### config.mk
export PLATFORM = ihp-sg13g2
export DESIGN_NAME = seq_match_logger
export DESIGN_NICKNAME = d
export VERILOG_FILES = /design/src/rtl/seq_match_logger.sv
export SDC_FILE = /design/constraint.sdc
export NUM_CORES = 1
export LEC_CHECK = 0
export ABC_CLOCK_PERIOD_IN_PS = 2600
export BUFFER_PORTS_ARGS = -buffer_cell sg13g2_buf_2
export CORE_AREA = 18 18 185 188
export CTS_CLUSTER_SIZE = 8
export DETAILED_ROUTE_END_ITERATION = 10
export DIE_AREA = 0 0 203 206
export PLACE_DENSITY = 0.78
export SETUP_SLACK_MARGIN = 0.4
export SKIP_LAST_GASP = 1
export SLEW_MARGIN = 20
export SYNTH_ARGS = -nofsm -noshare
export SYNTH_HDL_FRONTEND = slang
export SYNTH_SLANG_ARGS = --single-unit
### constraint.sdc
create_clock -name clk -period 2.6 [get_ports clk]
set_clock_uncertainty 0.1 [all_clocks]
set_input_delay 0.26 -clock clk [delete_from_list [all_inputs] [get_ports clk]]
set_output_delay 0.26 -clock clk [all_outputs]
set_load 0.05 [all_outputs]
### src/rtl/seq_match_logger.sv
// rtl/seq_match_logger.sv - match event counter with timestamp FIFO and valid/ready drain port

module seq_match_logger #(
  parameter int DEPTH = 8,
  parameter int TS_W  = 16,
  parameter int CNT_W = 16
) (
  input  logic                     clk,
  input  logic                     reset,
  input  logic                     det_in,
  input  logic                     enable,
  input  logic                     clr,
  output logic                     rd_valid,
  output logic [TS_W-1:0]          rd_data,
  input  logic                     rd_ready,
  output logic [CNT_W-1:0]         match_count,
  output logic [$clog2(DEPTH):0]   fifo_level,
  output logic                     overflow
);

  localparam int AW = $clog2(DEPTH);

  localparam logic [TS_W-1:0]  TS_ONE  = TS_W'(1);
  localparam logic [CNT_W-1:0] CNT_ONE = CNT_W'(1);
  localparam logic [CNT_W-1:0] CNT_MAX = '1;
  localparam logic [AW:0]      PTR_ONE = (AW+1)'(1);

  // Free-running timestamp and saturating event count
  logic [TS_W-1:0]  ts_q, ts_d;
  logic [CNT_W-1:0] cnt_q, cnt_d;

  // FIFO pointers carry an extra wrap bit so full and empty are distinguishable
  logic [AW:0]      wr_ptr_q, wr_ptr_d;
  logic [AW:0]      rd_ptr_q, rd_ptr_d;
  logic [AW:0]      level_q, level_d;
  logic [TS_W-1:0]  mem_q [DEPTH];

  // Registered read port; rd_data keeps its last value once the FIFO drains
  logic             rd_valid_q, rd_valid_d;
  logic [TS_W-1:0]  rd_data_q, rd_data_d;
  logic             ovf_q, ovf_d;

  logic             event_w;
  logic             pop_w;
  logic             full_w;
  logic             push_w;
  logic             drop_w;
  logic [AW-1:0]    wr_idx_w;

  assign wr_idx_w = wr_ptr_q[AW-1:0];
  assign full_w   = (wr_ptr_q[AW] != rd_ptr_q[AW]) &&
                    (wr_ptr_q[AW-1:0] == rd_ptr_q[AW-1:0]);

  // A pop in the same cycle frees the slot a full FIFO needs, so the push survives
  assign event_w = det_in & enable & ~clr;
  assign pop_w   = rd_valid_q & rd_ready & ~clr;
  assign push_w  = event_w & (~full_w | pop_w);
  assign drop_w  = event_w & full_w & ~pop_w;

  // Next-state for counters, pointers, flags and the registered head
  always_comb begin
    ts_d       = ts_q;
    cnt_d      = cnt_q;
    wr_ptr_d   = wr_ptr_q;
    rd_ptr_d   = rd_ptr_q;
    level_d    = level_q;
    rd_valid_d = rd_valid_q;
    rd_data_d  = rd_data_q;
    ovf_d      = ovf_q;

    if (clr) begin
      ts_d       = '0;
      cnt_d      = '0;
      wr_ptr_d   = '0;
      rd_ptr_d   = '0;
      level_d    = '0;
      rd_valid_d = 1'b0;
      ovf_d      = 1'b0;
    end else begin
      if (enable) begin
        ts_d = ts_q + TS_ONE;
      end
      if (event_w && (cnt_q != CNT_MAX)) begin
        cnt_d = cnt_q + CNT_ONE;
      end
      if (push_w) begin
        wr_ptr_d = wr_ptr_q + PTR_ONE;
      end
      if (pop_w) begin
        rd_ptr_d = rd_ptr_q + PTR_ONE;
      end
      if (drop_w) begin
        ovf_d = 1'b1;
      end

      level_d    = wr_ptr_d - rd_ptr_d;
      rd_valid_d = (level_d != '0);

      // The new head is either the value being written this cycle or an existing entry
      if (level_d != '0) begin
        if (push_w && (wr_idx_w == rd_ptr_d[AW-1:0])) begin
          rd_data_d = ts_q;
        end else begin
          rd_data_d = mem_q[rd_ptr_d[AW-1:0]];
        end
      end
    end
  end

  // State registers with asynchronous active-low reset
  always_ff @(posedge clk or negedge reset) begin
    if (!reset) begin
      ts_q       <= '0;
      cnt_q      <= '0;
      wr_ptr_q   <= '0;
      rd_ptr_q   <= '0;
      level_q    <= '0;
      rd_valid_q <= 1'b0;
      rd_data_q  <= '0;
      ovf_q      <= 1'b0;
    end else begin
      ts_q       <= ts_d;
      cnt_q      <= cnt_d;
      wr_ptr_q   <= wr_ptr_d;
      rd_ptr_q   <= rd_ptr_d;
      level_q    <= level_d;
      rd_valid_q <= rd_valid_d;
      rd_data_q  <= rd_data_d;
      ovf_q      <= ovf_d;
    end
  end

  // Storage array; contents are only meaningful between the pointers
  always_ff @(posedge clk) begin
    if (push_w) begin
      mem_q[wr_idx_w] <= ts_q;
    end
  end

  assign rd_valid    = rd_valid_q;
  assign rd_data     = rd_data_q;
  assign match_count = cnt_q;
  assign fifo_level  = level_q;
  assign overflow    = ovf_q;

endmodule

### ihp-sg13g2_excerpts/config.mk
# Some lines of ihp-sg13g2/config.mk
# A value set with ?= is a default, which the design's own settings replace.
export DONT_USE_CELLS += \
sg13g2_lgcp_1 \
sg13g2_sighold \
sg13g2_slgcp_1 \
sg13g2_dfrbp_2
export MIN_ROUTING_LAYER    ?= Metal2
export MAX_ROUTING_LAYER    ?= Metal5
### ihp-sg13g2_excerpts/tech.lef
# Some lines of ihp-sg13g2/lef/sg13g2_tech.lef
LAYER Metal1
  TYPE ROUTING ;
  DIRECTION HORIZONTAL ;
  PITCH 0.42 ;
  WIDTH 0.16 ;
END Metal1
LAYER Metal2
  TYPE ROUTING ;
  DIRECTION VERTICAL ;
  PITCH 0.48 ;
  WIDTH 0.20 ;
END Metal2
LAYER Metal3
  TYPE ROUTING ;
  DIRECTION HORIZONTAL ;
  PITCH 0.42 ;
  WIDTH 0.20 ;
END Metal3
LAYER Metal4
  TYPE ROUTING ;
  DIRECTION VERTICAL ;
  PITCH 0.48 ;
  WIDTH 0.20 ;
END Metal4
LAYER Metal5
  TYPE ROUTING ;
  DIRECTION HORIZONTAL ;
  PITCH 0.42 ;
  WIDTH 0.20 ;
END Metal5
# Some lines of ihp-sg13g2/lef/sg13g2_stdcell.lef
SITE CoreSite
  CLASS CORE ;
  SIZE 0.48 BY 3.78 ;
END CoreSite
### ihp-sg13g2_excerpts/setRC.tcl
# Some lines of ihp-sg13g2/setRC.tcl
# Resistance in kohm and capacitance in pF, per um of wire. Final timing uses extracted values instead.
set_layer_rc -layer Metal2 -resistance 2.53519E-03 -capacitance 1.69121E-04
set_layer_rc -layer Metal3 -resistance 1.54329E-03 -capacitance 1.82832E-04
set_layer_rc -layer Metal4 -resistance 6.31424E-04 -capacitance 1.66454E-04
set_layer_rc -layer Metal5 -resistance 6.84051E-04 -capacitance 8.57431E-05
set_wire_rc -signal -resistance 2.07259E-03 -capacitance 1.73072E-04
set_wire_rc -clock -resistance 2.48603E-03 -capacitance 1.44812E-04
### ihp-sg13g2_excerpts/cells.lib
/* An excerpt, not the whole library; the values are those that the flow read. It holds, for a
   selection of cell families, the type with the most total area after synthesis (run 1). Some cells
   of the worst setup path after layout (run 1) are included. Some of that path's arcs have their
   delay table, with only the index points near the path's slews and loads. Where several tables fit
   an arc's edges, the slowest sets its delay; tables that set no delay on this path are left out.
   Other cells, attributes and tables are omitted. */
/* ihp-sg13g2/lib/sg13g2_stdcell_typ_1p20V_25C.lib */
library (sg13g2_stdcell_typ_1p20V_25C) {
  delay_model : table_lookup;
  capacitive_load_unit (1,pf);
  leakage_power_unit : "1pW";
  time_unit : "1ns";
  voltage_unit : "1V";
  nom_temperature : 25;
  nom_voltage : 1.2;
  operating_conditions (sg13g2_stdcell_typ_1p20V_25C) {
    process : 1;
    temperature : 25;
    voltage : 1.2;
  }
  lu_table_template (TIMING_DELAY_7x7ds1) {
    variable_1 : input_net_transition;
    variable_2 : total_output_net_capacitance;
  }
  cell (sg13g2_and3_1) {
    area : 12.7008;
    pin (X) {
      direction : "output";
      function : "(A*B*C)";
      max_capacitance : 0.3;
      timing () {
        related_pin : "B";
        timing_sense : positive_unate;
        timing_type : combinational;
        cell_rise (TIMING_DELAY_7x7ds1) {
          index_1 ("0.0186, 0.0966, 0.174");
          index_2 ("0.001, 0.0234");
          values ( \
            "0.0991048, 0.174572", \
            "0.129781, 0.205969", \
            "0.152556, 0.230409" \
          );
        }
      }
    }
    pin (A) {
      direction : "input";
      capacitance : 0.00253572;
      rise_capacitance : 0.0025286;
      fall_capacitance : 0.00254283;
    }
    pin (B) {
      direction : "input";
      capacitance : 0.00251441;
      rise_capacitance : 0.00255653;
      fall_capacitance : 0.00247229;
    }
    pin (C) {
      direction : "input";
      capacitance : 0.00252248;
      rise_capacitance : 0.00257661;
      fall_capacitance : 0.00246835;
    }
  }
  cell (sg13g2_dfrbpq_1) {
    area : 48.9888;
    cell_leakage_power : 510.516;
    pin (Q) {
      direction : "output";
      function : "IQ";
      max_capacitance : 0.3;
      timing () {
        related_pin : "CLK";
        timing_sense : non_unate;
        timing_type : rising_edge;
        cell_fall (TIMING_DELAY_7x7ds1) {
          index_1 ("0.0186, 0.0966");
          index_2 ("0.001, 0.0234, 0.039");
          values ( \
            "0.154285, 0.209118, 0.243731", \
            "0.191894, 0.246853, 0.281603" \
          );
        }
      }
    }
    pin (CLK) {
      direction : "input";
      capacitance : 0.00276968;
      rise_capacitance : 0.00296935;
      fall_capacitance : 0.00253673;
    }
    pin (D) {
      direction : "input";
      capacitance : 0.00141962;
      rise_capacitance : 0.00140953;
      fall_capacitance : 0.00142972;
    }
    pin (RESET_B) {
      direction : "input";
      capacitance : 0.00508666;
      rise_capacitance : 0.00509659;
      fall_capacitance : 0.00507838;
    }
    ff (IQ,IQN) {
      clear : "RESET_B'";
      clocked_on : "CLK";
      next_state : "D";
    }
  }
  cell (sg13g2_mux2_1) {
    area : 18.144;
    cell_leakage_power : 246.339;
    pin (X) {
      direction : "output";
      function : "(!S*A0)+(S*A1)";
      max_capacitance : 0.3;
      timing () {
        related_pin : "S";
        timing_sense : negative_unate;
        timing_type : combinational;
        when : "(A0 * !A1)";
        cell_fall (TIMING_DELAY_7x7ds1) {
          index_1 ("0.0186, 0.0966, 0.174");
          index_2 ("0.001, 0.0234");
          values ( \
            "0.138607, 0.204684", \
            "0.171992, 0.237997", \
            "0.193266, 0.259153" \
          );
        }
      }
    }
    pin (A0) {
      direction : "input";
      capacitance : 0.00278055;
      rise_capacitance : 0.00282301;
      fall_capacitance : 0.00273808;
    }
    pin (A1) {
      direction : "input";
      capacitance : 0.00288461;
      rise_capacitance : 0.0029269;
      fall_capacitance : 0.00284232;
    }
    pin (S) {
      direction : "input";
      capacitance : 0.00505031;
      rise_capacitance : 0.00509659;
      fall_capacitance : 0.00500403;
    }
  }
  cell (sg13g2_nand3b_1) {
    area : 12.7008;
    pin (Y) {
      direction : "output";
      function : "!(!A_N*B*C)";
      max_capacitance : 0.3;
      timing () {
        related_pin : "C";
        timing_sense : negative_unate;
        timing_type : combinational;
        cell_rise (TIMING_DELAY_7x7ds1) {
          index_1 ("0.0186, 0.0966");
          index_2 ("0.001, 0.0234");
          values ( \
            "0.0315096, 0.0961214", \
            "0.0621269, 0.139847" \
          );
        }
      }
    }
    pin (A_N) {
      direction : "input";
      capacitance : 0.00222256;
      rise_capacitance : 0.00225252;
      fall_capacitance : 0.00219259;
    }
    pin (B) {
      direction : "input";
      capacitance : 0.00297309;
      rise_capacitance : 0.00307879;
      fall_capacitance : 0.00286738;
    }
    pin (C) {
      direction : "input";
      capacitance : 0.00298984;
      rise_capacitance : 0.00311115;
      fall_capacitance : 0.00286853;
    }
  }
  cell (sg13g2_nor2_1) {
    area : 7.2576;
    cell_leakage_power : 82.9235;
    pin (Y) {
      direction : "output";
      function : "!(A+B)";
      max_capacitance : 0.3;
    }
    pin (A) {
      direction : "input";
      capacitance : 0.00304068;
      rise_capacitance : 0.00301218;
      fall_capacitance : 0.00306918;
    }
    pin (B) {
      direction : "input";
      capacitance : 0.00291906;
      rise_capacitance : 0.00299277;
      fall_capacitance : 0.00284534;
    }
  }
  cell (sg13g2_o21ai_1) {
    area : 9.072;
    pin (Y) {
      direction : "output";
      function : "!((A1+A2)*B1)";
      max_capacitance : 0.3;
      timing () {
        related_pin : "A1";
        timing_sense : negative_unate;
        timing_type : combinational;
        cell_fall (TIMING_DELAY_7x7ds1) {
          index_1 ("0.0186, 0.0966");
          index_2 ("0.001, 0.0234");
          values ( \
            "0.0463427, 0.141384", \
            "0.0732122, 0.176555" \
          );
        }
      }
    }
    pin (A1) {
      direction : "input";
      capacitance : 0.00337155;
      rise_capacitance : 0.00346418;
      fall_capacitance : 0.00327892;
    }
    pin (A2) {
      direction : "input";
      capacitance : 0.0033406;
      rise_capacitance : 0.00352754;
      fall_capacitance : 0.00315366;
    }
    pin (B1) {
      direction : "input";
      capacitance : 0.00320963;
      rise_capacitance : 0.00329962;
      fall_capacitance : 0.00311964;
    }
  }
  cell (sg13g2_xnor2_1) {
    area : 14.5152;
    cell_leakage_power : 194.767;
    pin (Y) {
      direction : "output";
      function : "!(A^B)";
      max_capacitance : 0.3;
      timing () {
        related_pin : "A";
        timing_sense : non_unate;
        timing_type : combinational;
        cell_rise (TIMING_DELAY_7x7ds1) {
          index_1 ("0.0966, 0.174, 0.3294");
          index_2 ("0.001, 0.0234");
          values ( \
            "0.0819378, 0.218583", \
            "0.0990472, 0.246367", \
            "0.12188, 0.295512" \
          );
        }
      }
    }
    pin (A) {
      direction : "input";
      capacitance : 0.00562179;
      rise_capacitance : 0.00565498;
      fall_capacitance : 0.0055886;
    }
    pin (B) {
      direction : "input";
      capacitance : 0.00508831;
      rise_capacitance : 0.00510961;
      fall_capacitance : 0.00506701;
    }
  }
}
Cells and area after synthesis (run 1), for the excerpt's cell types:

Instances and area
* dfrbpq_1: count 190, area 9307.9 um^2
* mux2_1: count 170, area 3084.5 um^2
* xnor2_1: count 29, area 420.9 um^2
* nor2_1: count 56, area 406.4 um^2
* o21ai_1: count 8, area 72.6 um^2
* and3_1: count 4, area 50.8 um^2
* nand3b_1: count 3, area 38.1 um^2
* types not in the excerpt (24): count 216, area 3135.3 um^2
* total: count 676, area 16516.5 um^2

Slew, load and delay along the final worst setup path (run 1):

Loads are pin plus wire capacitance. Wire resistance can move a delay away from a plain table lookup.

* path type: register to register
* launch clock arrival: 0.3682 ns

Arcs
* dfrbpq_1: arc CLK->Q, edges rise->fall, input wire delay 0.0000 ns, input transition 0.0256 ns, load 0.0097 pF, cell delay 0.1790 ns, output arrival 0.5473 ns
* nand3b_1: arc C->Y, edges fall->rise, input wire delay 0.0001 ns, input transition 0.0385 ns, load 0.0052 pF, cell delay 0.0521 ns, output arrival 0.5994 ns
* buf_4: arc A->X, edges rise->rise, input wire delay 0.0000 ns, input transition 0.0447 ns, load 0.0266 pF, cell delay 0.1056 ns, output arrival 0.7051 ns
* buf_1: arc A->X, edges rise->rise, input wire delay 0.0006 ns, input transition 0.0428 ns, load 0.0248 pF, cell delay 0.1296 ns, output arrival 0.8352 ns
* nand4_1: arc D->Y, edges rise->fall, input wire delay 0.0002 ns, input transition 0.1072 ns, load 0.0108 pF, cell delay 0.1905 ns, output arrival 1.0258 ns
* o21ai_1: arc A2->Y, edges fall->rise, input wire delay 0.0001 ns, input transition 0.1631 ns, load 0.0060 pF, cell delay 0.1449 ns, output arrival 1.1708 ns
* and3_1: arc C->X, edges rise->rise, input wire delay 0.0001 ns, input transition 0.1121 ns, load 0.0226 pF, cell delay 0.2097 ns, output arrival 1.3806 ns
* xnor2_1: arc A->Y, edges rise->rise, input wire delay 0.0002 ns, input transition 0.1068 ns, load 0.0108 pF, cell delay 0.1443 ns, output arrival 1.5251 ns
* and3_1: arc B->X, edges rise->rise, input wire delay 0.0001 ns, input transition 0.1421 ns, load 0.0069 pF, cell delay 0.1636 ns, output arrival 1.6888 ns
* o21ai_1: arc A1->Y, edges rise->fall, input wire delay 0.0001 ns, input transition 0.0514 ns, load 0.0074 pF, cell delay 0.0859 ns, output arrival 1.7747 ns
* a21oi_2: arc A1->Y, edges fall->rise, input wire delay 0.0001 ns, input transition 0.0742 ns, load 0.0184 pF, cell delay 0.1137 ns, output arrival 1.8885 ns
* buf_4: arc A->X, edges rise->rise, input wire delay 0.0001 ns, input transition 0.0997 ns, load 0.0763 pF, cell delay 0.1747 ns, output arrival 2.0633 ns
* mux2_1: arc S->X, edges rise->fall, input wire delay 0.0025 ns, input transition 0.0917 ns, load 0.0059 pF, cell delay 0.1842 ns, output arrival 2.2499 ns

* arrival time: 2.2500 ns
* required time: 2.7491 ns
* setup slack: 0.4991 ns

==> flow_summary.toml, run 1 <==
[run_status]
outcome = "finished with violations"
violations_in_the_final_reports = "fanout limit"

[setup_path]
rr_endpoint = "rd_data[13]$_DFFE_PN0P_"
timing.critical_path.slowest_stage_cell = "sg13g2_and3_1"
crit_start = "rd_valid$_DFF_PN0_"
critical_path_cell_by_cell = "nand3b_1 -> buf_4 -> buf_1 -> nand4_1 -> o21ai_1 -> and3_1 -> xnor2_1 -> and3_1 -> o21ai_1 -> a21oi_2 -> buf_4 -> mux2_1"
critical_path.endpoint = "rd_data[13]$_DFFE_PN0P_"
crit-reg2reg-launch = "rd_valid$_DFF_PN0_"
timing.critical_path.max_delay_family = "simple AND/OR/NAND/NOR gates"
crit_fanout = 7
worstPathRequired_ns = 2.75
setup.worst_path.class = "reg2reg"
critical_path.endpoint_type = "flip-flop"
reg2regPathDepth = 12
path_buf_inv = 3
crit_path_max_incr_delay_ns = 0.21
worstSetupPathDepth = 12
reg2reg_slack_ns = 0.50
arrival_ns = 2.25
worstSetupStartpointType = "flip-flop"

[detailed_routing]
drt_first_pass_iters = 4
drt_first_iter_violations = 259
post-route-drc-count = 0
drtAntennaViolNets = 0
vias_per_cell = 6.12
detailroute.via_count = 5662
route.final.wire_length_um = 27600
routedWlPerCell_um = 29.9

[cells_and_area]
final_core_utilization_pct = 70.0
number_of_nets_in_the_finished_design = 931
regArea_um2 = 9310
area_of_combinational_cells_with_multiple_inputs_um2 = 6500
total_inserted_antenna_cells = 0
area_delta_synth_final_pct = 17.4
layout-drive-gt1-share_pct = 12.9
n_fill_cell = 1135

[synthesis]
ys.flop_type = "sg13g2_dfrbpq_1"
synth_cell_type_count = 31
synth.yosys.warnings = 1
post_synth_xor_area_fraction_pct = 4.57
yosys.cell_count.top_type = "sg13g2_dfrbpq_1"
synthDominantCellAreaShare_pct = 56.4
synthesis.area_um2 = 16500
netlist_top_cells_count = "190 x sg13g2_dfrbpq_1, 170 x sg13g2_mux2_1, 56 x sg13g2_nor2_1"
synth_compound_area_share_pct = 1.41
synth_comb_area_leader = "multiplexers"
postSynthRegisterBits = 190
synth_simple_gate_area_share_pct = 7.26
netlist_top_cells_area = "sg13g2_dfrbpq_1 56%, sg13g2_mux2_1 19%, sg13g2_mux4_1 7.4%"
post_synth_top_area_cell = "sg13g2_dfrbpq_1"
netlist_instances = 676
seq_area_frac_synth_pct = 56.4
synth.mux.area_fraction_pct = 26.1
synth_area_per_cell_um2 = 24.4

[clock_tree]
clock_tree_from_tritoncts = "done"
h_tree_levels = 5
clk_latency_ns = 0.37
sink_count = 190
clock_tree.buffer_depth = 3
cts_made_buffers = 49
clock-root-buffer = "sg13g2_buf_8"
cts.clk_slew.worst_paths_ns = 0.03

[global_routing]
grt_util_all_layers_pct = 8.94
number_of_antenna_violations_at_the_first_check_in_global_routing = 0
grt_pass1_vias = 6009
gr-total-overflow = 0
grt_max_degree = 17
grt_pass1_wl_um = 42800

[floorplanning]
die_width_um = 203
die_height_um = 206
initial_standard_cell_utilization_of_the_core_pct = 59.6
floorplan.io_pins = 44
std_cell_rows = 44
tap_cells = 0
die_area_um2 = 41800
design.core.area_um2 = 27700

[power_and_ir_drop]
peakVddDrop_mv = 6.16
leakagePower_nw = 659
power-per-cell-area_nw_per_um2 = 366
power_mw = 7.09

[sta]
setup_viol = 0
final.hold.worst_slack_ns = 0.0268
tns_ns = 0
crit_path_time_final_ns = 2.10
timing_worst_slew_pin_value_ns = 0.559
final-hold-violation-count = 0
maxSlewViolCount = 0
maxSlewHeadroom_pct = 77.7
unrepaired_setup_endpoints_after_global_routing = "yes"
fmaxAchievable_mhz = 476
drv_fanout = 1
final.period_utilization_pct = 80.8

[place]
gp_congestion = 0.534
portBuffers = 43
dp.final_hpwl_um = 19700

[job]
timing.max_cap.violations = 0

[hold_path]
hold_crit_class = "in2async"
## final cells by class
cell class / instances / share of cell area, %
flip-flops and latches: 190 / 48.0
multi-input cells: 416 / 33.5
clock buffers: 49 / 7.76
repair buffers: 132 / 5.64
tie cells: 128 / 4.79
inverters: 8 / 0.225
clock inverters: 2 / 0.0561
## registers in the layout (all words and copies together), names as in the netlist
| name | cells |
|---|---|
| rd_ptr_q | 4 |
| match_count | 16 |
| overflow | 1 |
| ts_q | 16 |
| fifo_level | 4 |
| rd_valid | 1 |
| rd_data | 16 |
| wr_ptr_q | 4 |
| mem_q | 128 |
## layer usage
metal   part of all wire [%]  wire (µm)  GRT usage (%)  up-vias
Metal4                   2.7        742          0.432        0
Metal1                     -          -              -     2936
Metal3                    44      12100           13.8      103
Metal2                    54      14900           22.7     2623
Metal5                     0          0              0        -
## stage by stage
stage	setup slack [ns]	area [µm²]	std cells
3_3_place_gp	0.234	17800	864
3_5_place_dp	0.0941	17800	864
4_1_cts	0.426	19300	919
2_1_floorplan	0.557	17400	803
5_1_grt	0.357	19400	925
6_report	0.499	19400	925
## worst reg2reg max path, stage by stage (launching register included)
cell,delay [ns]
sg13g2_dfrbpq_1,0.18
sg13g2_nand3b_1,0.05
sg13g2_buf_4,0.11
sg13g2_buf_1,0.13
sg13g2_nand4_1,0.19
sg13g2_o21ai_1,0.14
sg13g2_and3_1,0.21
sg13g2_xnor2_1,0.14
sg13g2_and3_1,0.16
sg13g2_o21ai_1,0.09
sg13g2_a21oi_2,0.11
sg13g2_buf_4,0.17
sg13g2_mux2_1,0.19
## where the power goes
group	internal (mW)	total, mW	switching (mW)
clock	1.83	2.71	0.885
combinational	0.152	0.347	0.195
sequential	4.01	4.03	0.0190
total	5.99	7.09	1.10
## worst min path at each step
stage | from | to | slack [ns] | depth (start not counted)
after global placement | mem_q[7][7]$_DFFE_PP_ | mem_q[7][7]$_DFFE_PP_ | 0.17 | 2
after CTS | enable | ts_q[0]$_DFFE_PN0P_ | 0.007 | 3
after floorplan | mem_q[0][7]$_DFFE_PP_ | mem_q[0][7]$_DFFE_PP_ | 0.16 | 2
final | reset | rd_data[4]$_DFFE_PN0P_ | 0.03 | 1
after global routing | reset | rd_data[2]$_DFFE_PN0P_ | 0.01 | 1
after detailed placement | mem_q[0][7]$_DFFE_PP_ | mem_q[0][7]$_DFFE_PP_ | 0.18 | 2
## cell families (layout without fill, tap and decap cells)
group / Yosys count / count (layout)
compound gates: 22 / 22
xor+xnor: 52 / 52
mux: 202 / 202
other cells: 1 / 128
buf+inv: 69 / 191
simple gates: 140 / 140
flops: 190 / 190
## layout by cell type (no fill, tap or decap), types with 8 or more instances in the layout
cell	n
sg13g2_inv_1	10
sg13g2_nand2_1	26
sg13g2_a21oi_1	8
sg13g2_tiehi	128
sg13g2_mux4_1	32
sg13g2_xor2_1	23
sg13g2_nand3_1	13
sg13g2_buf_2	58
sg13g2_buf_1	70
sg13g2_buf_8	33
sg13g2_mux2_1	170
sg13g2_nor2_1	55
sg13g2_dfrbpq_1	188
sg13g2_buf_16	16
sg13g2_o21ai_1	8
sg13g2_xnor2_1	29
## timing repair
action | CTS | global route
hold buffers | 1 | 0
setup endpoints to repair | 20 | 35
resized for setup | 2 | 10
pin swaps | 2 | 2
endpoints found under the hold margin | 3 | 0
setup buffers | 3 | 6
No activity file was read; power rests on OpenSTA's default activity.
==> inputs of run 2 (changes only) <==
- ABC_CLOCK_PERIOD_IN_PS: 2600 -> 2020
- clock period: 2.6 -> 2.02 ns (I/O delays scaled with it)
==> flow_summary.toml, run 2 (synthesis results as in run 1) <==
[cells_and_area]
stdcell_area_um2 = 20800
layout-drive-gt1-share_pct = 19.2
n_fill_cell = 1007
total_inserted_antenna_cells = 0
area_delta_synth_final_pct = 26.2
number_of_nets_in_the_finished_design = 1016
layout.cells.most_common = "sg13g2_dfrbpq_1"
layout.cells.most_common_list = "181 x sg13g2_dfrbpq_1, 170 x sg13g2_mux2_1, 128 x sg13g2_tiehi"
largest_register_ff_count = 128
largest-register = "mem_q"

[clock_tree]
cts.clk_slew.worst_paths_ns = 0.03
cts_made_buffers = 49
clk_latency_ns = 0.38
sink_count = 190
clock_tree_from_tritoncts = "done"
h_tree_levels = 5
clock_tree.buffer_depth = 3
clock-root-buffer = "sg13g2_buf_8"

[power_and_ir_drop]
power-per-cell-area_nw_per_um2 = 444
power_frac_seq_pct = 56.0
peakVddDrop_mv = 5.34
power.switching_mw = 1.46
power_mw = 9.26
netSwitchingFraction_pct = 15.8
power_share_of_the_clock_group_pct = 38.0
combinationalPowerShare_pct = 6.0
internal_power_mw = 7.80
leakagePower_nw = 609

[detailed_routing]
routedWlPerCell_um = 30.0
metal3_wirelength_um = 12600
wl_metal2_um = 16400
drt_first_iter_violations = 336
drt_first_pass_iters = 4
metal4_length_um = 1240
detailroute.via_count = 6220
vias_per_cell = 6.15
post-route-drc-count = 0
drtAntennaViolNets = 0
route.final.wire_length_um = 30300

[global_routing]
grt_pass1_vias = 6447
gr-total-overflow = 0
grt_max_degree = 17
grt_util_all_layers_pct = 9.37
grt_pass1_wl_um = 45100
number_of_antenna_violations_at_the_first_check_in_global_routing = 0

[job]
timing.max_cap.violations = 0

[sta]
maxSlewViolCount = 0
maxSlewHeadroom_pct = 89.1
timing_worst_slew_pin_value_ns = 0.272
fmaxAchievable_mhz = 501
unrepaired_setup_endpoints_after_global_routing = "yes"
tns_ns = 0
final.hold.worst_slack_ns = 0.0682
drv_fanout = 1
crit_path_time_final_ns = 2.00
final.period_utilization_pct = 98.9
final-hold-violation-count = 0
setup_viol = 0

[place]
post_dp_cell_area_um2 = 18100
portBuffers = 43
dp.final_hpwl_um = 20500
gp_congestion = 0.546

[floorplanning]
die_height_um = 206
design.core.area_um2 = 27700
die_width_um = 203
initial_standard_cell_utilization_of_the_core_pct = 59.6
die_area_um2 = 41800
std_cell_rows = 44
floorplan.io_pins = 44
tap_cells = 0

[run_status]
violations_in_the_final_reports = "fanout limit"
outcome = "finished with violations"

[setup_path]
worstSetupStartpointType = "flip-flop"
crit_fanout = 5
worstPathRequired_ns = 2.18
critical_path.endpoint_type = "flip-flop"
setup.worst_path.class = "reg2reg"
arrival_ns = 2.15

[hold_path]
hold_crit_class = "in2reg"
run 2: path summary, 6_finish.rpt:
check,cells after the start,start,to,slack [ns]
worst max-delay path,11,rd_ptr_q[3]$_DFF_PN0_,rd_data[3]$_DFFE_PN0P_,0.02
worst min-delay path,4,det_in,overflow$_DFFE_PN0P_,0.07
worst max register to register,11,rd_ptr_q[3]$_DFF_PN0_,rd_data[3]$_DFFE_PN0P_,0.02
worst min register to register,2,overflow$_DFFE_PN0P_,overflow$_DFFE_PN0P_,0.19
max in group asynchronous,4,reset,rd_data[8]$_DFFE_PN0P_,0.92
min in group asynchronous,2,reset,rd_data[4]$_DFFE_PN0P_,0.37
run 2: layout make-up:
type / count / area (µm²) / area share (%)
Multi-Input combinational cell: 416 / 6600 / 31.7
Inverter: 8 / 45.4 / 0.218
Clock buffer: 50 / 1510 / 7.25
Clock inverter: 2 / 10.9 / 0.0522
Timing Repair Buffer: 217 / 2420 / 11.6
Sequential cell: 190 / 9320 / 44.7
Tie cell: 128 / 929 / 4.46
run 2: worst max-delay path, cell delays in order (launching register included):
cell and delay (ns):
sg13g2_dfrbpq_2 0.19, sg13g2_xor2_1 0.14, sg13g2_and4_1 0.21, sg13g2_a21oi_2 0.11, sg13g2_xnor2_1 0.20, sg13g2_a221oi_1 0.20, sg13g2_xnor2_1 0.18, sg13g2_a21oi_2 0.09
sg13g2_a21oi_2 0.09, sg13g2_buf_2 0.11, sg13g2_buf_8 0.09, sg13g2_mux2_1 0.15
run 2: power by group through the flow:
| stage | Sequential, mW | Combinational [mW] | Clock, mW |
|---|---|---|---|
| 4_1_cts | 5.19 | 0.519 | 3.53 |
| 3_5_place_dp | 5.23 | 0.454 | 0 |
| 3_3_place_gp | 5.23 | 0.445 | 0 |
| 2_1_floorplan | 5.28 | 0.309 | 0 |
| 6_report | 5.19 | 0.553 | 3.52 |
| 5_1_grt | 5.19 | 0.590 | 3.68 |
run 2: layer usage:
| layer | GRT usage [%] | part of all wire (%) | vias up |
|---|---|---|---|
| Metal1 | - | - | 3122 |
| Metal2 | 24.0 | 54 | 2915 |
| Metal3 | 14.4 | 42 | 181 |
| Metal4 | 0.291 | 4.1 | 2 |
| Metal5 | 0 | 0.0099 | - |
run 2: through the flow:
step	cells	util (%)	setup WS, ns
final	1011	75.2	0.0229
after global routing	1011	75.2	-0.106
after CTS	980	73.4	0.0888
after detailed placement	889	65.4	-0.328
after global placement	888	65.4	-0.0573
after floorplan	803	-	0.0902
run 2: repair_timing:
item | 4_1_cts | 5_1_grt
pin swaps | 18 | 26
setup buffers | 34 | 31
setup endpoints to repair | 117 | 151
gates resized for setup | 49 | 46
hold buffers | 5 | 0
hold endpoints to repair | 5 | 0
